<file path="config.mk">
export PLATFORM = ihp-sg13g2
export DESIGN_NAME = serial_pattern_feeder
export DESIGN_NICKNAME = d
export VERILOG_FILES = /design/src/rtl/serial_pattern_feeder.sv
export SDC_FILE = /design/constraint.sdc
export NUM_CORES = 1
export LEC_CHECK = 0
export BUFFER_PORTS_ARGS = -buffer_cell sg13g2_buf_2
export CAP_MARGIN = 15
export CORE_AREA = 18 18 81 84
export DETAILED_ROUTE_END_ITERATION = 16
export DIE_AREA = 0 0 99 102
export GPL_TIMING_DRIVEN = 0
export PLACE_DENSITY = 0.55
export SLEW_MARGIN = 10
export SYNTH_ARGS = -nofsm -noshare
export SYNTH_HDL_FRONTEND = slang
export SYNTH_SLANG_ARGS = --single-unit
</file>
<file path="constraint.sdc">
create_clock -name clk -period 1.1 [get_ports clk]
set_input_delay 0.22 -clock clk [delete_from_list [all_inputs] [get_ports clk]]
set_output_delay 0.22 -clock clk [all_outputs]
set_load 0.005 [all_outputs]
</file>
<file path="src/rtl/serial_pattern_feeder.sv">
// serial_pattern_feeder: parallel word in over valid/ready, MSB-first bit out.
// Define SER_PARITY_EN to append an even-parity bit to every frame.
module serial_pattern_feeder #(
  parameter int WIDTH = 8
) (
  input  logic             clk,
  input  logic             rst,
  input  logic [WIDTH-1:0] load_data,
  input  logic             load_valid,
  output logic             load_ready,
  output logic             data,
  output logic             data_valid,
  output logic             busy,
  output logic             done
);

  localparam int CW = $clog2(WIDTH);

`ifdef SER_PARITY_EN
  typedef enum logic [1:0] {IDLE, SHIFT, PARITY} state_t;
`else
  typedef enum logic {IDLE, SHIFT} state_t;
`endif

  state_t           state, state_n;
  logic [WIDTH-1:0] shreg, shreg_n;
  logic [CW-1:0]    cnt, cnt_n;
  logic             data_n, dv_n;
  logic             last, xfer;

`ifdef SER_PARITY_EN
  logic par, par_n;
  assign last = (state == PARITY);
`else
  assign last = (state == SHIFT) && (cnt == CW'(WIDTH-1));
`endif

  assign load_ready = rst && ((state == IDLE) || last);
  assign xfer       = load_valid && load_ready;
  assign busy       = (state != IDLE);
  assign done       = last;

  // Register state, shifter, counter and the serial outputs.
  always_ff @(posedge clk or negedge rst) begin
    if (!rst) begin
      state      <= IDLE;
      shreg      <= '0;
      cnt        <= '0;
      data       <= 1'b0;
      data_valid <= 1'b0;
`ifdef SER_PARITY_EN
      par        <= 1'b0;
`endif
    end else begin
      state      <= state_n;
      shreg      <= shreg_n;
      cnt        <= cnt_n;
      data       <= data_n;
      data_valid <= dv_n;
`ifdef SER_PARITY_EN
      par        <= par_n;
`endif
    end
  end

  // Next-state: a new word always wins, so frames chain without a bubble.
  always_comb begin
    state_n = state;
    shreg_n = shreg;
    cnt_n   = cnt;
    data_n  = 1'b0;
    dv_n    = 1'b0;
`ifdef SER_PARITY_EN
    par_n   = par;
`endif
    if (xfer) begin
      state_n = SHIFT;
      data_n  = load_data[WIDTH-1];
      dv_n    = 1'b1;
      shreg_n = load_data << 1;
      cnt_n   = '0;
`ifdef SER_PARITY_EN
      par_n   = ^load_data;
`endif
    end else begin
      unique case (state)
        IDLE: begin
          state_n = IDLE;
        end
        SHIFT: begin
          if (cnt == CW'(WIDTH-1)) begin
`ifdef SER_PARITY_EN
            state_n = PARITY;
            data_n  = par;
            dv_n    = 1'b1;
`else
            state_n = IDLE;
`endif
          end else begin
            data_n  = shreg[WIDTH-1];
            dv_n    = 1'b1;
            shreg_n = shreg << 1;
            cnt_n   = cnt + CW'(1);
          end
        end
`ifdef SER_PARITY_EN
        PARITY: begin
          state_n = IDLE;
        end
`endif
        default: begin
          state_n = IDLE;
        end
      endcase
    end
  end

endmodule
</file>
==> results.toml, run 1 <==
[run_status]
status = "finished, final reports clean"

[global_routing]
metal2_usage_pct = 6.82
busiest_layer = "Metal2"
track_usage_pct = 3.02
grt_pass1_wl_mm = 3.21
grt_util_metal4_pct = 0
gr-total-overflow = 0
grt_pass1_vias = 533
antenna_found_initial = 0
grt_start_max_net_pins = 9
metal3_usage_pct = 5.39

[critical_path]
ff2ff_setup_slack_ps = 100
cp-start-kind = "flop"
r2r-start = "cnt[1]"
crit_start = "data_valid"
path_class = "reg -> out"
critPathCapture = "load_ready"
reg2reg_to = "shreg[1]"
endpoint_kind = "output port"
crit_required_ps = 880
cp_max_fo = 8
r2r_cells = 9
crit_arrival_ps = 820

[cells_and_area]
final.fill_count = 261
multi_input_area_um2 = 445
regArea_um2 = 595
final_cells = 90
synthToLayoutAreaGrowth_pct = 33.7
nNetsFinal = 103
layout-drive-gt1-share_pct = 30.0
diodes = 0

[sta]
drv_fanout = 0
final_max_slew_viol_count = 0
finClkSkew_ps = 5.73
fmax_ghz = 0.961
hold_slack_ps = 218
min_period_ps = 1040
rsz0062_at_grt = "yes"
worst_pin_slew_ps = 218
setup_violations = 0
finalHoldViolations = 0
setup_ws_ps = 59.2
post-route-period-util_pct = 94.6
max_slew_margin_pct = 91.3

[detailed_routing]
drt-total-wl_mm = 2.06
num_vias = 488
routed-wl-metal3_um = 925
drt_iter0_markers = 45
drt_first_pass_iters = 4
metal4_length_um = 33
drc_errors = 0
drtAntennaViolNets = 0
wl_metal2_mm = 1.10
drt-wirelength-per-cell_um = 22.9
viasPerCell = 5.42

[synthesis]
yosysWarnings = 1
synth.distinct_cells = 18
synthCells = 50
netlist_area_mm2 = 0.00106
avgSynthCellArea_um2 = 21.1
yosysSeqAreaShare_pct = 55.7
synth-seq-cells = 12
syn_nets = 61

[die]
initial_core_util_pct = 26.3
die_area_mm2 = 0.0101
io_pins = 16
rows = 17
core_mm2 = 0.00401
dieHeight_um = 102
tap_cells = 0
die-width_um = 99

[placed_design]
io_buffers = 15
dpl.hpwl_mm = 1.38
placed_cells = 70
gp_congestion = 0.469
dp_worst_setup_slack_ps = -102

[cts]
cts_sinks = 12
clockBufferDepth = 2
clk_pin_slew_ps = 70
cts_tree = "built"
htree_levels = 1
cts_inserted_buffers = 3
postCtsHoldBufs = 0
insertion_delay_ps = 180
root_buffer = "buf_2"

[power_and_ir_drop]
ir_drop_v = 0.00897
power_density_mw_per_mm2 = 1260
power.leakage_nw = 169

[job]
maxCapViolCount = 0

[min_path]
hp-class = "in -> async"
==> per-layer routing <==
layer / share of wire, % / up-vias
Metal1: - / 269
Metal2: 53 / 209
Metal3: 45 / 10
Metal4: 1.6 / 0
Metal5: 0 / -
==> state kept, by name (all words and copies together), names as in the netlist <==
register / count
cnt: 3
data: 1
data_valid: 1
shreg: 7
==> placed cells by master (no fill, tap or decap), types with 2 or more instances in the layout <==
| cell type | instances |
|---|---|
| buf_1 | 20 |
| inv_1 | 3 |
| dfrbpq_1 | 8 |
| o21ai_1 | 2 |
| nand2_1 | 4 |
| buf_2 | 19 |
| dfrbpq_2 | 4 |
| nand3_1 | 3 |
| mux2_1 | 13 |
| nand2_2 | 2 |
==> cells in the mapped netlist <==
library cell	instances	area (um2)
nand4_1	1	10.9
buf_1	1	7.26
mux2_1	13	236
nand2_1	4	29.0
nor3_1	1	9.07
and2_1	1	9.07
a22oi_1	1	10.8
inv_1	3	16.3
nand2_2	2	21.8
nand2b_1	1	9.07
and3_1	1	12.7
a21o_1	1	12.7
dfrbpq_1	12	588
a221oi_1	1	14.5
xnor2_1	1	14.5
nand3_1	3	27.2
o21ai_1	2	18.1
a21oi_1	1	9.07
==> final cells by class <==
cell class / instances / area share, %
plain buffers: 1 / 0.514
clock buffers: 3 / 1.93
inverters: 3 / 1.16
multi-input cells: 34 / 31.5
flip-flops and latches: 12 / 42.2
repair buffers: 37 / 22.8
==> critical path: stages, from the launching register on <==
cell and delay (ps):
dfrbpq_2 220, buf_4 110, nand2_2 80, buf_8 90, and2_1 70, buf_2 70
==> stage by stage <==
| stage | TNS (ps) | power, mW | utilization, % | cell area [um2] |
|---|---|---|---|---|
| final | 0 | 1.78 | 35.2 | 1410 |
| after global placement | 0 | 1.41 | 29.7 | 1190 |
| after detailed placement | -417 | 1.43 | 30.6 | 1230 |
| after floorplan | 0 | 1.27 | - | 1060 |
| after CTS | 0 | 1.69 | 33.8 | 1360 |
| after global routing | -48.9 | 1.90 | 35.2 | 1410 |
==> worst min-delay path by stage <==
stage	from	to
final	rst	shreg[6]
after global routing	rst	shreg[6]
after CTS	rst	shreg[6]
after detailed placement	shreg[1]	shreg[1]
after global placement	shreg[1]	shreg[1]
after floorplan	shreg[1]	shreg[1]
==> what timing repair did <==
item | in CTS | in global routing
setup buffers | 10 | 9
pin swaps | 1 | 2
setup endpoints to repair | 1 | 3
gates resized for setup | 8 | 2
==> kinds of logic (layout without fill, tap and decap cells) <==
logic type             Yosys count  count (layout)  synth area share [%]
multiplexers                    13              13                  22.3
AND/OR/NAND/NOR                 14              14                  12.2
XOR/XNOR                         1               1                  1.37
flip-flops                      12              12                  55.7
buffers and inverters            4              44                  2.23
AO/OA/AOI/OAI                    6               6                  6.18
==> power breakdown <==
group / internal [mW] / total, mW / switching, mW
registers: 0.863 / 0.931 / 0.0681
clock network: 0.0548 / 0.149 / 0.0939
logic: 0.432 / 0.697 / 0.265
total: 1.35 / 1.78 / 0.427
Power figures use the tool's default switching activity.
==> run 2, diff against run 1 <==
- CAP_MARGIN: 15 -> 25
- SKIP_LAST_GASP: default -> 1
- clock period: 1.1 -> 1.15 ns (I/O delays scaled with it)
==> run 2 against run 1 <==
Compared with the run above:
- via count down 11%
- sequential power down 4.5%
- clock power down 6%
- core utilization down 2.0 points
- critical endpoint unchanged
- clock-buffer cell count unchanged
- cell count down 12%
- power down 9.5%
- flip-flop and latch count unchanged
- largest cell class unchanged
==> results.toml, run 2 (synthesized netlist as in run 1, its figures left out) <==
[run_status]
status = "finished, final reports clean"

[placed_design]
io_buffers = 15
dp_worst_setup_slack_ps = -62.0
dpl.hpwl_mm = 1.38
gp_congestion = 0.469

[critical_path]
cp_num_cells = 5
crit_required_ps = 920
cp_top_family = "simple AND/OR/NAND/NOR gates"
cp-start-kind = "flop"
path_buf_inv = 2
path_cells = "nand3_1 -> nand2_2 -> buf_8 -> and2_1 -> buf_2"
critPathMaxStageDelay_ps = 220
cp_max_fo = 8
endpoint_kind = "output port"
slowest_stage = "dfrbpq_2"
crit_arrival_ps = 830
path_class = "reg -> out"
r2r_cells = 4

[detailed_routing]
drtAntennaViolNets = 0
drt-wirelength-per-cell_um = 23.4
viasPerCell = 5.51
drc_errors = 0
drt-total-wl_mm = 1.85
drt_first_pass_iters = 2
num_vias = 435
drt_iter0_markers = 28

[global_routing]
gr-total-overflow = 0
grt_pass1_wl_mm = 2.99
grt_pass1_vias = 499
track_usage_pct = 2.84
grt_start_max_net_pins = 9
antenna_found_initial = 0

[cells_and_area]
layout-drive-gt1-share_pct = 32.9
diodes = 0
largest_reg_flops = 7
synthToLayoutAreaGrowth_pct = 25.9
nNetsFinal = 92
largest_register = "shreg"
reg_top3 = "shreg x7, cnt x3"
layout_common_cells = "buf_2, mux2_1, buf_1"
layout_commonest_cell = "buf_2"

[sta]
final_max_slew_viol_count = 0
finalHoldViolations = 0
drv_fanout = 0
min_period_ps = 1060
fmax_ghz = 0.943
worst_pin_slew_ps = 218
setup_violations = 0
setup_ws_ps = 89.7
post-route-period-util_pct = 92.2
finClkSkew_ps = 2.70
max_slew_margin_pct = 91.3

[die]
tap_cells = 0
dieHeight_um = 102
rows = 17
core_mm2 = 0.00401
initial_core_util_pct = 26.3
die_area_mm2 = 0.0101
io_pins = 16
die-width_um = 99

[cts]
clk_pin_slew_ps = 70
cts_inserted_buffers = 3
cts_sinks = 12
postCtsHoldBufs = 0
clockBufferDepth = 2
htree_levels = 1
root_buffer = "buf_2"
cts_tree = "built"
insertion_delay_ps = 170

[job]
maxCapViolCount = 0

[power_and_ir_drop]
power.leakage_nw = 175
finalPower_mw = 1.61
power_density_mw_per_mm2 = 1210
ir_drop_v = 0.00748

[min_path]
hp-class = "in -> async"
==> run 2: routing by layer <==
metal   routed length, um  vias up  part of all wire, %  track usage, %
Metal5                  0        -                    0               0
Metal4                  9        0                 0.49               0
Metal2                976      185                   53            5.97
Metal3                867        4                   47            5.39
Metal1                  -      246                    -               -
==> run 2: worst register-to-register path, stage delays in order (launching register included) <==
cell and delay [ps]:
dfrbpq_2 220, nand3_1 120, nand2_2 70, buf_8 90, mux2_1 150
==> run 2: final cells by class <==
cell class / count / area (um2)
repair buffers: 26 / 240
plain buffers: 1 / 7.26
multi-input cells: 34 / 445
inverters: 3 / 16.3
clock buffers: 3 / 27.2
fillers: 260 / 2680
flip-flops and latches: 12 / 595
==> run 2: what timing repair did <==
item / in CTS / in global routing
endpoints found under the setup margin: 1 / 1
pin swaps: 1 / 2
gates resized for setup: 5 / 4
hold endpoints to repair: 0 / 0
setup buffers: 0 / 6
==> run 2: where the power goes <==
group	switching (mW)	internal, mW
clock	0.0872	0.0524
sequential	0.0630	0.826
combinational	0.221	0.358
==> run 2: worst paths after layout <==
check | start | to | slack, ps
max | cnt[1] | load_ready | 90
min | rst | shreg[6] | 230
max reg2reg | cnt[1] | shreg[7] | 390
min reg2reg | shreg[1] | shreg[1] | 310
max in group asynchronous | rst | shreg[1] | 640
min in group clk | load_data[0] | shreg[1] | 240
==> run 2: per-stage QoR <==
stage | utilization [%] | hold slack, ps | TNS, ps | std cells | cell area, um2
floorplan | - | 266 | 0 | 50 | 1060
global placement | 29.7 | 286 | 0 | 65 | 1190
detailed placement | 30.6 | 293 | -240 | 70 | 1230
CTS | 31.6 | 231 | 0 | 73 | 1270
global route | 33.2 | 209 | -11.8 | 79 | 1330
finish | 33.2 | 230 | 0 | 79 | 1330
==> run 3, diff against run 2 <==
- REMOVE_ABC_BUFFERS: default -> 1
==> run 3 against run 2 <==
Compared with the run above:
- register-to-register slack about the same
- worst hold slack improved by 9.7 ps
- clock-buffer cell count unchanged
- via count unchanged
- die area unchanged
- core utilization decreased by 0.27 points
- clock power about the same
- highest routed layer is now Metal3
- clock skew decreased by 2.4 ps
==> results.toml, run 3 (synthesized netlist as in run 1, its figures left out) <==
[sta]
final_max_slew_viol_count = 0
post-route-period-util_pct = 92.8
fmax_ghz = 0.937
finClkSkew_ps = 0.256
tns_ps = 0
max_slew_margin_pct = 95.3
worst_pin_slew_ps = 118
setup_violations = 0
finalHoldViolations = 0
min_period_ps = 1070
drv_fanout = 0
rsz0062_at_grt = "yes"

[cts]
root_buffer = "buf_2"
cts_tree = "built"
clockBufferDepth = 2
clk_pin_slew_ps = 70
cts_sinks = 12
htree_levels = 1
cts_inserted_buffers = 3
insertion_delay_ps = 170
postCtsHoldBufs = 0

[detailed_routing]
viasPerCell = 5.65
metal4_length_um = 0
drt-wirelength-per-cell_um = 24.3
drt-total-wl_mm = 1.87
drc_errors = 0
drt_iter0_markers = 9
num_vias = 435
drt_first_pass_iters = 2
wl_metal2_um = 872
routed-wl-metal3_mm = 1.00
drtAntennaViolNets = 0

[critical_path]
path_cells = "buf_4 -> nand2_2 -> buf_8 -> and2_1 -> buf_2"
cp_num_cells = 5
path_buf_inv = 3
reg2reg_to = "shreg[7]"
endpoint_kind = "output port"
cp-start-kind = "flop"
r2r_cells = 4
crit_required_ps = 920
cp_max_fo = 8
critPathMaxStageDelay_ps = 220
path_class = "reg -> out"
cp_top_family = "buffers and inverters"
r2r-start = "data_valid"
slowest_stage = "dfrbpq_1"
ff2ff_setup_slack_ps = 380
crit_arrival_ps = 840

[job]
maxCapViolCount = 0

[power_and_ir_drop]
ir_drop_v = 0.00467
finalPower_mw = 1.59
power_density_mw_per_mm2 = 1200
power.leakage_nw = 173

[placed_design]
dpl.hpwl_mm = 1.43
io_buffers = 15
gp_congestion = 0.458

[global_routing]
antenna_found_initial = 0
track_usage_pct = 2.97
gr-total-overflow = 0
grt_pass1_vias = 519
grt_start_max_net_pins = 9
grt_pass1_wl_mm = 3.20

[cells_and_area]
synthToLayoutAreaGrowth_pct = 24.9
nNetsFinal = 90
layout_common_cells = "buf_2, mux2_1, dfrbpq_1"
diodes = 0
largest_register = "shreg"
largest_reg_flops = 7
layout_commonest_cell = "buf_2"
layout-drive-gt1-share_pct = 36.4
reg_top3 = "shreg x7, cnt x3"
fin_util_pct = 32.9

[die]
core_mm2 = 0.00401
tap_cells = 0
initial_core_util_pct = 26.3
die_area_mm2 = 0.0101
io_pins = 16
die-width_um = 99
rows = 17
dieHeight_um = 102

[run_status]
status = "finished, final reports clean"

[min_path]
hp-class = "in -> async"
-- run 3: changes by cell type in the layout (fill, tap and decap cells not counted) --
cell / delta
dfrbpq_1: +1
buf_1: -5
dfrbpq_2: -1
buf_2: +3
-- run 3: stage by stage --
| stage | setup slack [ps] | instance area [um2] | hold slack (ps) | std cells |
|---|---|---|---|---|
| finish | 82.9 | 1320 | 240 | 77 |
| global placement | 43.7 | 1180 | 285 | 64 |
| global route | -10.2 | 1320 | 221 | 77 |
| floorplan | 348 | 1050 | 266 | 49 |
| CTS | -28.5 | 1260 | 233 | 72 |
| detailed placement | -321 | 1220 | 286 | 69 |
-- run 3: how the worst max path moves through the flow --
stage,start,to,slack (ps)
after floorplan,cnt[1],load_ready,350
after global placement,rst,shreg[4],40
after detailed placement,rst,shreg[6],-320
after CTS,cnt[0],load_ready,-30
after global routing,data_valid,load_ready,-10
final,data_valid,load_ready,80
-- run 3: worst register-to-register path: cells and delay by family (launching register included) --
kind          cells  stage delay (ps)
mux               1              130
simple gates      1               80
buf+inv           2              230
flops             1              220
-- run 3: what timing repair did --
item,in CTS,in global routing
setup buffers,0,5
cloned,0,0
pin swaps,0,1
setup endpoints to repair,6,5
gates resized for setup,6,5
-- run 3: final cells by class --
cell class | instances | area (um2)
repair buffers | 25 | 238
multi-input cells | 34 | 445
fillers | 269 | 2690
clock buffers | 3 | 27.2
flip-flops and latches | 12 | 593
inverters | 3 | 16.3
-- run 3: metal layers --
layer	part of all wire (%)	up-vias	track usage, %
Metal5	0	-	0
Metal4	0	0	0
Metal3	53	0	5.80
Metal2	47	192	6.06
Metal1	-	243	-
-- run 3: power by group --
group	switching [mW]	internal, mW	total [mW]
registers	0.0594	0.823	0.882
logic	0.220	0.347	0.567
clock network	0.0847	0.0524	0.137
total	0.364	1.22	1.59
